<file path="config.mk">
export PLATFORM = asap7
export DESIGN_NAME = load_store_unit_flat
export DESIGN_NICKNAME = d
export VERILOG_FILES = /design/src/rtl/load_store_unit_if.sv /design/src/rtl/load_store_unit.sv /design/src/flat_wrapper.sv
export SDC_FILE = /design/constraint.sdc
export NUM_CORES = 1
export LEC_CHECK = 0
export BUFFER_PORTS_ARGS = -buffer_cell BUFx2_ASAP7_75t_R
export CAP_MARGIN = 10
export CORE_ASPECT_RATIO = 0.75
export CORE_MARGIN = 1
export CORE_UTILIZATION = 25
export CORNER = BC
export DETAILED_ROUTE_END_ITERATION = 7
export GPL_ROUTABILITY_DRIVEN = 0
export SLEW_MARGIN = 20
export SYNTH_ARGS = -nofsm -noshare
export SYNTH_HDL_FRONTEND = slang
export SYNTH_SLANG_ARGS = --single-unit
export TNS_END_PERCENT = 10
</file>
<file path="constraint.sdc">
# times in ps, capacitances in fF
create_clock -name clk -period 330 [get_ports clk]
set_clock_uncertainty 10 [all_clocks]
set_input_delay 66 -clock clk [delete_from_list [all_inputs] [get_ports clk]]
set_output_delay 66 -clock clk [all_outputs]
set_load 1 [all_outputs]
</file>
<file path="src/rtl/load_store_unit_if.sv">
// Request/response and data-memory bus bundle for the load/store unit.
// master: the load/store unit side; slave: the pipeline + memory side.
interface load_store_unit_if #(
    parameter int XLEN = 32,
    parameter int ALEN = 32
);
    logic            req_valid;
    logic            req_we;
    logic [2:0]      req_funct3;
    logic [ALEN-1:0] req_addr;
    logic [XLEN-1:0] req_wdata;
    logic            stall;
    logic            resp_valid;
    logic [XLEN-1:0] resp_rdata;
    logic            fault;
    logic            bus_req;
    logic            bus_we;
    logic [ALEN-1:0] bus_addr;
    logic [3:0]      bus_be;
    logic [XLEN-1:0] bus_wdata;
    logic            bus_gnt;
    logic            bus_rvalid;
    logic [XLEN-1:0] bus_rdata;

    modport master (
        input  req_valid, req_we, req_funct3, req_addr, req_wdata,
        input  bus_gnt, bus_rvalid, bus_rdata,
        output stall, resp_valid, resp_rdata, fault,
        output bus_req, bus_we, bus_addr, bus_be, bus_wdata
    );

    modport slave (
        output req_valid, req_we, req_funct3, req_addr, req_wdata,
        output bus_gnt, bus_rvalid, bus_rdata,
        input  stall, resp_valid, resp_rdata, fault,
        input  bus_req, bus_we, bus_addr, bus_be, bus_wdata
    );
endinterface

</file>
<file path="src/rtl/load_store_unit.sv">
// MEM-stage load/store unit: turns funct3/address/data requests into
// word-aligned bus transactions, extracts load data, owns the LED MMIO
// register and stalls the pipeline while a transaction is in flight.
module load_store_unit #(
    parameter int              XLEN          = 32,
    parameter int              ALEN          = 32,
    parameter int              LED_WIDTH     = 4,
    parameter logic [ALEN-1:0] MMIO_LED_ADDR = 32'hFFFF_FFF0
) (
    input  logic                 clk,
    input  logic                 rst,
    load_store_unit_if.master    lsu,
    output logic [LED_WIDTH-1:0] led_out
);

    typedef enum logic [1:0] {IDLE, REQ, WAIT, DONE} state_t;

    state_t     state;
    logic [2:0] lat_funct3;
    logic [1:0] lat_lo;

    // Illegal funct3 for the direction, or address not aligned to the access size.
    function automatic logic req_bad(input logic we, input logic [2:0] f3, input logic [1:0] lo);
        logic illegal;
        logic misaligned;
        illegal    = we ? (f3 > 3'b010) : (f3 == 3'b011 || f3[2:1] == 2'b11);
        misaligned = (f3[1:0] == 2'b01 && lo[0]) || (f3[1:0] == 2'b10 && lo != 2'b00);
        return illegal || misaligned;
    endfunction

    function automatic logic [3:0] byte_enable(input logic [2:0] f3, input logic [1:0] lo);
        case (f3[1:0])
            2'b00:   return 4'b0001 << lo;
            2'b01:   return lo[1] ? 4'b1100 : 4'b0011;
            default: return 4'b1111;
        endcase
    endfunction

    // Replicate the store data across every lane it may land on.
    function automatic logic [XLEN-1:0] lane_replicate(input logic [2:0] f3, input logic [XLEN-1:0] w);
        case (f3[1:0])
            2'b00:   return {4{w[7:0]}};
            2'b01:   return {2{w[15:0]}};
            default: return w;
        endcase
    endfunction

    // Pick the addressed byte/half out of the bus word and extend it.
    function automatic logic [XLEN-1:0] load_extract(input logic [2:0] f3, input logic [1:0] lo,
                                                     input logic [XLEN-1:0] word);
        logic signed [7:0]  b;
        logic signed [15:0] h;
        b = word[{lo, 3'b000} +: 8];
        h = lo[1] ? word[31:16] : word[15:0];
        case (f3)
            3'b000:  return XLEN'(b);
            3'b001:  return XLEN'(h);
            3'b100:  return XLEN'($unsigned(b));
            3'b101:  return XLEN'($unsigned(h));
            default: return word;
        endcase
    endfunction

    // Pipeline hold: the incoming request while idle, always while the bus is busy.
    always_comb begin
        lsu.stall = 1'b0;
        case (state)
            IDLE:      lsu.stall = lsu.req_valid;
            REQ, WAIT: lsu.stall = 1'b1;
            default:   lsu.stall = 1'b0;
        endcase
    end

    // Transaction FSM with registered bus, response and LED outputs.
    always_ff @(posedge clk) begin
        if (rst) begin
            state          <= IDLE;
            led_out        <= '0;
            lsu.resp_valid <= 1'b0;
            lsu.resp_rdata <= '0;
            lsu.fault      <= 1'b0;
            lsu.bus_req    <= 1'b0;
            lsu.bus_we     <= 1'b0;
            lsu.bus_addr   <= '0;
            lsu.bus_be     <= '0;
            lsu.bus_wdata  <= '0;
        end else begin
            lsu.resp_valid <= 1'b0;
            lsu.fault      <= 1'b0;
            case (state)
                IDLE: begin
                    if (lsu.req_valid) begin
                        lat_funct3 <= lsu.req_funct3;
                        lat_lo     <= lsu.req_addr[1:0];
                        if (req_bad(lsu.req_we, lsu.req_funct3, lsu.req_addr[1:0])) begin
                            state          <= DONE;
                            lsu.resp_valid <= 1'b1;
                            lsu.fault      <= 1'b1;
                            lsu.resp_rdata <= '0;
                        end else if (lsu.req_addr == MMIO_LED_ADDR) begin
                            state          <= DONE;
                            lsu.resp_valid <= 1'b1;
                            if (lsu.req_we) begin
                                led_out        <= lsu.req_wdata[LED_WIDTH-1:0];
                                lsu.resp_rdata <= '0;
                            end else begin
                                lsu.resp_rdata <= XLEN'(led_out);
                            end
                        end else begin
                            state         <= REQ;
                            lsu.bus_req   <= 1'b1;
                            lsu.bus_we    <= lsu.req_we;
                            lsu.bus_addr  <= {lsu.req_addr[ALEN-1:2], 2'b00};
                            lsu.bus_be    <= byte_enable(lsu.req_funct3, lsu.req_addr[1:0]);
                            lsu.bus_wdata <= lane_replicate(lsu.req_funct3, lsu.req_wdata);
                        end
                    end
                end
                REQ: begin
                    // rvalid in the grant cycle is not ours; only gnt is looked at here.
                    if (lsu.bus_gnt) begin
                        lsu.bus_req <= 1'b0;
                        if (lsu.bus_we) begin
                            state          <= DONE;
                            lsu.resp_valid <= 1'b1;
                            lsu.resp_rdata <= '0;
                        end else begin
                            state <= WAIT;
                        end
                    end
                end
                WAIT: begin
                    if (lsu.bus_rvalid) begin
                        state          <= DONE;
                        lsu.resp_valid <= 1'b1;
                        lsu.resp_rdata <= load_extract(lat_funct3, lat_lo, lsu.bus_rdata);
                    end
                end
                default: state <= IDLE;
            endcase
        end
    end

endmodule

</file>
<file path="src/flat_wrapper.sv">
// flat-port wrapper written by rule: the top's interface ports become plain ports
module load_store_unit_flat 
#(
    parameter int              XLEN          = 32,
    parameter int              ALEN          = 32,
    parameter int              LED_WIDTH     = 4,
    parameter logic [ALEN-1:0] MMIO_LED_ADDR = 32'hFFFF_FFF0
)
  (clk, rst, led_out, lsu_req_valid, lsu_req_we, lsu_req_funct3, lsu_req_addr, lsu_req_wdata, lsu_bus_gnt, lsu_bus_rvalid, lsu_bus_rdata, lsu_stall, lsu_resp_valid, lsu_resp_rdata, lsu_fault, lsu_bus_req, lsu_bus_we, lsu_bus_addr, lsu_bus_be, lsu_bus_wdata);
  load_store_unit_if #(.XLEN(XLEN), .ALEN(ALEN)) lsu_i ();
  input  logic clk;
  input  logic rst;
  output logic [LED_WIDTH-1:0] led_out;
  input wire logic [$bits(lsu_i.req_valid)-1:0] lsu_req_valid;
  input wire logic [$bits(lsu_i.req_we)-1:0] lsu_req_we;
  input wire logic [$bits(lsu_i.req_funct3)-1:0] lsu_req_funct3;
  input wire logic [$bits(lsu_i.req_addr)-1:0] lsu_req_addr;
  input wire logic [$bits(lsu_i.req_wdata)-1:0] lsu_req_wdata;
  input wire logic [$bits(lsu_i.bus_gnt)-1:0] lsu_bus_gnt;
  input wire logic [$bits(lsu_i.bus_rvalid)-1:0] lsu_bus_rvalid;
  input wire logic [$bits(lsu_i.bus_rdata)-1:0] lsu_bus_rdata;
  output wire logic [$bits(lsu_i.stall)-1:0] lsu_stall;
  output wire logic [$bits(lsu_i.resp_valid)-1:0] lsu_resp_valid;
  output wire logic [$bits(lsu_i.resp_rdata)-1:0] lsu_resp_rdata;
  output wire logic [$bits(lsu_i.fault)-1:0] lsu_fault;
  output wire logic [$bits(lsu_i.bus_req)-1:0] lsu_bus_req;
  output wire logic [$bits(lsu_i.bus_we)-1:0] lsu_bus_we;
  output wire logic [$bits(lsu_i.bus_addr)-1:0] lsu_bus_addr;
  output wire logic [$bits(lsu_i.bus_be)-1:0] lsu_bus_be;
  output wire logic [$bits(lsu_i.bus_wdata)-1:0] lsu_bus_wdata;
  assign lsu_i.req_valid = lsu_req_valid;
  assign lsu_i.req_we = lsu_req_we;
  assign lsu_i.req_funct3 = lsu_req_funct3;
  assign lsu_i.req_addr = lsu_req_addr;
  assign lsu_i.req_wdata = lsu_req_wdata;
  assign lsu_i.bus_gnt = lsu_bus_gnt;
  assign lsu_i.bus_rvalid = lsu_bus_rvalid;
  assign lsu_i.bus_rdata = lsu_bus_rdata;
  assign lsu_stall = lsu_i.stall;
  assign lsu_resp_valid = lsu_i.resp_valid;
  assign lsu_resp_rdata = lsu_i.resp_rdata;
  assign lsu_fault = lsu_i.fault;
  assign lsu_bus_req = lsu_i.bus_req;
  assign lsu_bus_we = lsu_i.bus_we;
  assign lsu_bus_addr = lsu_i.bus_addr;
  assign lsu_bus_be = lsu_i.bus_be;
  assign lsu_bus_wdata = lsu_i.bus_wdata;
  load_store_unit #(.XLEN(XLEN), .ALEN(ALEN), .LED_WIDTH(LED_WIDTH), .MMIO_LED_ADDR(MMIO_LED_ADDR)) u_core (.clk(clk), .rst(rst), .lsu(lsu_i), .led_out(led_out));
endmodule
</file>
* Word level (Yosys, flattened, before mapping)
Index checks and enable logic that the tools add are counted.
** Operators by class
- Order comparisons :: 1
- Equal/unequal tests :: 17
- Shifts and indexed selects :: 2
- Multiplexer cells :: 35
- Bitwise operators :: 5
- Reductions and logical operators :: 19
** Operators with widths (count)
- two-way mux 32 bit :: 6
- one-hot mux 32 bit (4 select lines) :: 1
- one-hot mux 32 bit (3 select lines) :: 1
- one-hot mux 32 bit (2 select lines) :: 1
- equality test 32 bit (second input constant) :: 1
- indexed part select 32 x 6 -> 8 bit :: 1
- two-way mux 16 bit :: 1
- two-way mux 1 bit :: 13
- two-way mux 2 bit :: 5
- inequality test 2 bit (second input constant) :: 5
- AND reduction 5 bit :: 2
- two-way mux 4 bit :: 2
- one-hot mux 4 bit (2 select lines) :: 1
- equality test 2 bit (second input constant) :: 3
- equality test 3 bit (second input constant) :: 2
- one-hot mux 2 bit (3 select lines) :: 1
- AND reduction 3 bit :: 2
- AND reduction 6 bit :: 1
- inverter 1 bit :: 5
- equality test 2 x 1 -> 1 bit (second input constant) :: 2
- logical NOT 2 bit :: 2
- one-hot mux 1 bit (2 select lines) :: 2
- AND reduction 4 bit :: 1
- nonzero test 2 bit :: 2
- 13 further kinds :: 16
** Storage, ports and cells
- Bits in registers :: 113
- Input port bits :: 105

* Logic depth before layout (Yosys ltp)
Gate-level depths: netlist (run 1).
- Depth after elaboration :: 7
- Mapped depth :: 8
- Depth with buffers taken out :: 6

* Worst setup path before layout (run 1)
No wires, ideal clock.
- Kind :: input to register
- Start :: in lsu_req_addr[21]
- End :: reg u_core.lsu.bus_wdata[11] (netlist name)
- Arrival time :: 220.5 ps
- Slack :: 84.4 ps
- Stages on the path :: 7
- Buffers on the path :: 1
- Path through :: AND4x1 -> AND5x1 -> AND2x4 -> AO211x2 -> BUFx3 -> OR2x2 -> OA211x2
** Between the ends
- Cells in the longest elaborated chain, start to end :: 3
** Ends and longest elaborated chain
- from (decl) :: RTL line flat_wrapper.sv:17 : input wire logic [$bits(lsu_i.req_addr)-1:0] lsu_req_addr;
- equality test 32 bit :: RTL line load_store_unit.sv:100 : end else if (lsu.req_addr == MMIO_LED_ADDR) begin
- inverter 1 bit (no line)
- AND reduction 4 bit (no line)
Every way passes these cells.
A chain may end at the register's enable or synchronous reset.

* Worst setup path after layout (run 1)
- Start :: reg u_core.lat_lo[1]
- End :: reg u_core.lsu.resp_rdata[25] (netlist name)
** Between the ends
- Cells in the longest elaborated chain, start to end :: 4
- Elaborated cells between the ends (all ways) :: 5
- Those cells by class :: shift: 1; mux: 4
** Ends and longest elaborated chain
- from (decl) :: RTL line load_store_unit.sv:20 : logic [1:0] lat_lo;
- from (signal assigned) :: RTL line load_store_unit.sv:94 : lat_lo <= lsu.req_addr[1:0];
- indexed part select 32 x 6 -> 8 bit or two-way mux 16 bit (tied branches) :: RTL line load_store_unit.sv:53, load_store_unit.sv:54
- one-hot mux 32 bit (4 select lines) * :: RTL line load_store_unit.sv:55 : case (f3)
- two-way mux 32 bit * :: RTL line load_store_unit.sv:133 : if (lsu.bus_rvalid) begin
- one-hot mux 32 bit (3 select lines) * :: RTL line load_store_unit.sv:90 : case (state)
Mark *: on every way between the ends. The rest lies on a longest branch, timed or not. The select of a mux whose other input is x is not followed.

==> flow_metrics.env, run 1 <==
export IMPL_yosys_area_top_type_share=0.391
export IMPL_slowest_delay_ps=40
export IMPL_period_needed_ps=246
export IMPL_nets=999
export IMPL_dr_pass1_iters=4
export IMPL_grt_pass1_vias=6678
export IMPL_slew_headroom=0.534
export IMPL_insertion_delay_ps=62
export IMPL_hold_viol_final=0
export IMPL_clock_sinks=113
export IMPL_stdcell_count=1023
export IMPL_synthFlopType="DFFHQNx1"
export IMPL_yosysMostFrequentCell="INVx1"
export IMPL_startpoint_type="flip-flop"
export IMPL_worstMarginPinSlew_ps=149
export IMPL_crit_chain="BUFx3 -> INVx3 -> OA211x2 -> OR4x1 -> AOI21x1 -> AO21x1 -> AO32x1"
export IMPL_postCtsSetupRepairBufs=0
export IMPL_yosys_warnings=1
export IMPL_die_w_um=23.2
export IMPL_endpoint_kind="flip-flop"
export IMPL_powerDensity_nw_per_um2=16300
export IMPL_r2r_cells=7
export IMPL_cp_max_fo=16
export IMPL_cp_slowest_cell="AOI21x1"
export IMPL_num_vias=6999
export IMPL_min_delay_start="lsu_bus_gnt"
export IMPL_p_leak_nw=68.5
export IMPL_hold_depth=2
export IMPL_ctsHoldBuffers=0
export IMPL_area_growth_pct=25.8
export IMPL_drt_iter0_markers=166
export IMPL_drive_gt1_frac=0.466
export IMPL_wl_per_cell_um=2.49
export IMPL_clock_root_buffer="BUFx4"
export IMPL_reg2reg_to="u_core.lsu.resp_rdata[25]$_SDFFE_PP0P_"
export IMPL_ioPinCount=214
export IMPL_cts_buffers=17
export IMPL_clk_path_buf_depth=2
export IMPL_finalSetupViolCount=0
export IMPL_setup_tns_ps=0
export IMPL_dieArea_sq_um=416
export IMPL_drv_slew=0
export IMPL_synthArstFlopShare=0
export IMPL_maxCapViolations=0
export IMPL_diodes=0
export IMPL_fin_crit_sh=0.746
export IMPL_place_hpwl_mm=1.96
export IMPL_fmax_mhz=4060
export IMPL_grt_first_pass_wirelength_mm=3.73
export IMPL_fillers=1633
export IMPL_seq_area_frac_synth=0.391
export IMPL_status="completed"
export IMPL_ys_ff_latch=113
export IMPL_wl_mm=2.54
export IMPL_core_area_sq_um=331
export IMPL_globalRouteTotalUtil=0.0734
export IMPL_start_util=0.254
export IMPL_crit_type="flip-flop to flip-flop"
export IMPL_fp_row_count=58
export IMPL_synth_top_cells_by_count="INVx1, DFFHQNx1, OA211x2"
export IMPL_grt_setup_unrepaired="no"
export IMPL_postCtsResizedCells=0
export IMPL_regToRegStartpoint="u_core.lat_lo[1]$_DFFE_PP_"
export IMPL_netlist_area_sq_um=84.3
export IMPL_whs_endpoint="u_core.lsu.bus_req$_SDFFE_PP0P_"
export IMPL_htreeDepth=4
export IMPL_syn_inst=698
export IMPL_drtAntennaViolNets=0
export IMPL_vias_per_cell=6.84
export IMPL_drc=0
export IMPL_die_y_um=17.9
export IMPL_clk_pin_slew_ps=11
export IMPL_crit_arrival_ps=289
export IMPL_synth_cell_types=36
export IMPL_synth_area_per_cell_sq_um=0.121
export IMPL_dp_cells=991
export IMPL_cts_tree="done"
export IMPL_grt_overflow=0
export IMPL_cp_required_ps=372
export IMPL_hold_class="input port to flip-flop"
export IMPL_ir_worst_vdd_v=0.00399
export IMPL_reg2reg_slack_ps=84
export IMPL_synth_area_leaders="DFFHQNx1, OA211x2, INVx1"
export IMPL_yosys_area_top_type="DFFHQNx1"
export IMPL_grt_max_degree=85
export IMPL_port_buffers=211
==> metal layers <==
metal | vias to the layer above | wire length [um] | global-route usage
M1 | 2739 | - | -
M2 | 3670 | 1080 | 0.172
M3 | 442 | 1040 | 0.123
M4 | 148 | 281 | 0.0402
M5 | 0 | 142 | 0.0283
M6 | 0 | 0 | 0
M7 | - | 0 | 0
==> stage by stage <==
stage               hold slack [ps]  total power [mW]   util  cell area (sq um)  setup slack, ps
finish                         9.13              1.73  0.320                106             83.9
floorplan                      24.4             0.955      -               84.4             84.4
global placement               25.4              1.06  0.303                100             47.3
global route                   4.27              1.78  0.320                106             75.4
CTS                            6.29              1.74  0.320                106             82.0
detailed placement             25.6              1.06  0.303                100             44.4
==> worst max path at each step <==
| stage | startpoint | end | slack (ps) | cells after the start |
|---|---|---|---|---|
| after detailed placement | lsu_req_addr[21] | u_core.lsu.bus_addr[23]$_SDFFE_PP0P_ | 44 | 8 |
| final | u_core.lat_lo[1]$_DFFE_PP_ | u_core.lsu.resp_rdata[25]$_SDFFE_PP0P_ | 84 | 7 |
| after global routing | u_core.state[0]$_SDFFE_PP0P_ | lsu_stall | 75 | 3 |
| after floorplan | lsu_req_addr[21] | u_core.lsu.bus_wdata[11]$_SDFFE_PP0P_ | 84 | 7 |
| after global placement | lsu_req_addr[21] | u_core.lsu.bus_addr[26]$_SDFFE_PP0P_ | 47 | 8 |
| after CTS | u_core.state[0]$_SDFFE_PP0P_ | lsu_stall | 82 | 3 |
==> sequential cells by signal (all words and copies together), names as in the netlist <==
register	flops
u_core.lsu.bus_wdata	32
u_core.lsu.resp_rdata	32
u_core.lsu.bus_addr	30
u_core.led_out	4
u_core.lsu.bus_be	4
u_core.lat_funct3	3
u_core.lat_lo	2
u_core.state	2
u_core.lsu.bus_req	1
u_core.lsu.bus_we	1
u_core.lsu.fault	1
u_core.lsu.resp_valid	1
==> worst max-delay path: cells and delay by family, from the launching register on <==
| kind | cells | cell delay, ps |
|---|---|---|
| AO/OA/AOI/OAI | 4 | 114 |
| buffers and inverters | 2 | 42 |
| flip-flops | 1 | 35 |
| AND/OR/NAND/NOR | 1 | 28 |
==> final cells by class <==
cell class / instances / area, sq um / area share
Multi-Input combinational cell: 398 / 41.2 / 0.388
Sequential cell: 113 / 33.0 / 0.311
Timing Repair Buffer: 226 / 16.9 / 0.159
Inverter: 136 / 5.99 / 0.0565
Clock buffer: 27 / 5.28 / 0.0497
Tap cell: 116 / 3.38 / 0.0319
Clock inverter: 5 / 0.394 / 0.00371
Tie cell: 2 / 0.0875 / 0.000824
==> logic make-up after synthesis <==
logic type | count (synthesis) | synth area share
other | 1 | 0.000519
and+or+nand+nor | 181 | 0.196
buffers and inverters | 186 | 0.121
DFF | 113 | 0.391
AOI/OAI and AO/OA | 217 | 0.292
==> power by group <==
part	switching, mW	total, mW	leakage [nW]	internal (mW)
Combinational	0.228	0.433	44.8	0.205
Sequential	0.0255	0.610	18.5	0.585
Clock	0.238	0.686	5.25	0.448
==> layout by cell type (no fill, tap or decap), types with 5 or more instances in the layout <==
master	synthesis	routed
OA21x2	22	22
AOI211x1	8	8
INVx3	1	5
AND2x2	21	21
BUFx2	35	214
AND3x1	15	15
DFFHQNx1	113	113
AND4x1	13	13
AO32x1	16	16
AO221x1	8	8
NOR2x1	24	24
OAI21x1	11	11
INVx1	135	134
BUFx10	0	16
BUFx3	9	12
NAND2x1	52	52
AO21x1	58	58
OR4x1	5	5
OA211x2	70	70
OR2x2	40	40
AOI21x1	10	10
Power figures use the tool's default switching activity.
==> run 2, diff against run 1 <==
==> constraint.sdc (replaced) <==
# times in ps, capacitances in fF
create_clock -name clk -period 230 [get_ports clk]
set_clock_uncertainty 10 [all_clocks]
set_input_delay 46 -clock clk [delete_from_list [all_inputs] [get_ports clk]]
set_output_delay 46 -clock clk [all_outputs]
set_load 1 [all_outputs]
==> run 2 against run 1 <==
  * Via count increased by 3.6%
  * Sequential power is 44% higher
  * Flip-flop and latch count did not move
  * Routed wire length about the same
  * Clock power grew 59%
  * Worst hold slack lost 5.6 ps
  * Die area unchanged
  * Design area rose by 5.9%
  * Combinational power up 53%
  * Core utilization rose by 1.9 points
  * Non-clock buffer count rose by 60
  * First-iteration DRC count down 17%
  * Critical endpoint is now lsu_stall
==> flow_metrics.env, run 2 (synthesis gave the netlist of run 1 again) <==
export IMPL_clock_root_buffer="BUFx4"
export IMPL_die_w_um=23.2
export IMPL_drtAntennaViolNets=0
export IMPL_cp_required_ps=174
export IMPL_power_mw=2.63
export IMPL_hold_viol_final=0
export IMPL_ir_worst_vdd_v=0.00715
export IMPL_place_hpwl_mm=2.00
export IMPL_insertion_delay_ps=61
export IMPL_vias_per_cell=6.70
export IMPL_powerDensity_nw_per_um2=23400
export IMPL_ioPinCount=214
export IMPL_drive_gt1_frac=0.502
export IMPL_wl_mm=2.55
export IMPL_diodes=0
export IMPL_final_cell_mix="BUFx2, INVx1, DFFHQNx1"
export IMPL_slowest_delay_ps=50
export IMPL_die_y_um=17.9
export IMPL_startpoint_type="flip-flop"
export IMPL_crit_type="flip-flop to output port"
export IMPL_status="completed"
export IMPL_dr_pass1_iters=4
export IMPL_hold_ws_ps=3.53
export IMPL_dr_max_layer_used="M5"
export IMPL_crit_chain="NAND2x1 -> OA21x2 -> BUFx2"
export IMPL_setup_slack_ps=9.72
export IMPL_worstMarginPinSlew_ps=102
export IMPL_clk_pin_slew_ps=13
export IMPL_maxCapViolations=0
export IMPL_drt_m2_wl_mm=1.06
export IMPL_clk_path_buf_depth=2
export IMPL_fp_row_count=58
export IMPL_area_growth_pct=33.2
export IMPL_final_common_cell="BUFx2"
export IMPL_dpl_cell_area_sq_um=104
export IMPL_dr_wl_m3_mm=1.03
export IMPL_drv_slew=0
export IMPL_clock_sinks=113
export IMPL_fmax_mhz=4540
export IMPL_finalSetupViolCount=0
export IMPL_grt_max_degree=85
export IMPL_final_cell_area_sq_um=112
export IMPL_hold_class="input port to flip-flop"
export IMPL_grt_pass1_vias=7004
export IMPL_cp_slowest_cell="DFFHQNx2"
export IMPL_period_needed_ps=220
export IMPL_drt_iter0_markers=137
export IMPL_cts_buffers=17
export IMPL_cts_tree="done"
export IMPL_slew_headroom=0.682
export IMPL_globalRouteTotalUtil=0.0735
export IMPL_htreeDepth=4
export IMPL_m4_length_um=321
export IMPL_num_vias=7254
export IMPL_largestRegisters="u_core.lsu.bus_wdata x32, u_core.lsu.resp_rdata x32, u_core.lsu.bus_addr x30"
export IMPL_grt_overflow=0
export IMPL_drc=0
export IMPL_cp_max_fo=6
export IMPL_dieArea_sq_um=416
export IMPL_dp_worst_setup_slack_ps=-19.7
export IMPL_p_leak_nw=74.3
export IMPL_fin_crit_sh=0.958
export IMPL_grt_first_pass_wirelength_mm=3.79
export IMPL_grt_setup_unrepaired="no"
export IMPL_wl_per_cell_um=2.35
export IMPL_start_util=0.254
export IMPL_port_buffers=211
export IMPL_final_util=0.339
export IMPL_crit_arrival_ps=164
export IMPL_core_area_sq_um=331
export IMPL_hold_depth=4
export IMPL_endpoint_kind="output port"
export IMPL_r2r_cells=7
export IMPL_nets=1059
==> run 2: through the flow <==
stage               std cells  TNS [ps]
finish                   1083         0
global route             1083         0
CTS                      1079         0
detailed placement       1025     -1283
global placement         1025     -1161
floorplan                 699         0
==> run 2: power by group <==
| part | switching, mW | total, mW | internal [mW] |
|---|---|---|---|
| clock | 0.387 | 1.09 | 0.700 |
| combinational | 0.333 | 0.663 | 0.330 |
| sequential | 0.0402 | 0.879 | 0.839 |
==> run 2: path summary, 6_finish.rpt <==
check	startpoint	endpoint	slack [ps]
worst min register to register	u_core.lsu.resp_rdata[3]$_SDFFE_PP0P_	u_core.lsu.resp_rdata[3]$_SDFFE_PP0P_	26
worst max register to register	u_core.lat_lo[0]$_DFFE_PP_	u_core.lsu.resp_rdata[1]$_SDFFE_PP0P_	18
worst min-delay path	lsu_req_wdata[23]	u_core.lsu.bus_wdata[23]$_SDFFE_PP0P_	4
worst max-delay path	u_core.state[1]$_SDFFE_PP0P_	lsu_stall	10
==> run 2: area by class of cell <==
| type | count | area (sq um) |
|---|---|---|
| Fill cell | 1623 | 219 |
| Multi-Input combinational cell | 398 | 41.2 |
| Sequential cell | 113 | 33.0 |
| Timing Repair Buffer | 286 | 22.3 |
| Inverter | 136 | 5.99 |
| Clock buffer | 23 | 5.38 |
| Tap cell | 116 | 3.38 |
| Clock inverter | 9 | 1.12 |
| Tie cell | 2 | 0.0875 |
==> run 2: metal layers <==
| metal | track usage | up-vias |
|---|---|---|
| M1 | - | 2859 |
| M2 | 0.172 | 3780 |
| M3 | 0.124 | 482 |
| M4 | 0.0406 | 133 |
| M5 | 0.0274 | 0 |
| M6 | 0 | 0 |
| M7 | 0 | - |
==> run 2: critical path, delay by kind of cell (launching register included) <==
family	cells	cell delay [ps]
AOI/OAI and AO/OA	1	19
buffers and inverters	1	14
DFF	1	50
and+or+nand+nor	1	19
==> run 2: repair_timing <==
action                     4_1_cts  5_1_grt
hold endpoints to repair        21        3
gates resized for setup          0        2
setup buffers                    0        1
setup endpoints to repair        0        1
hold buffers                    22        3
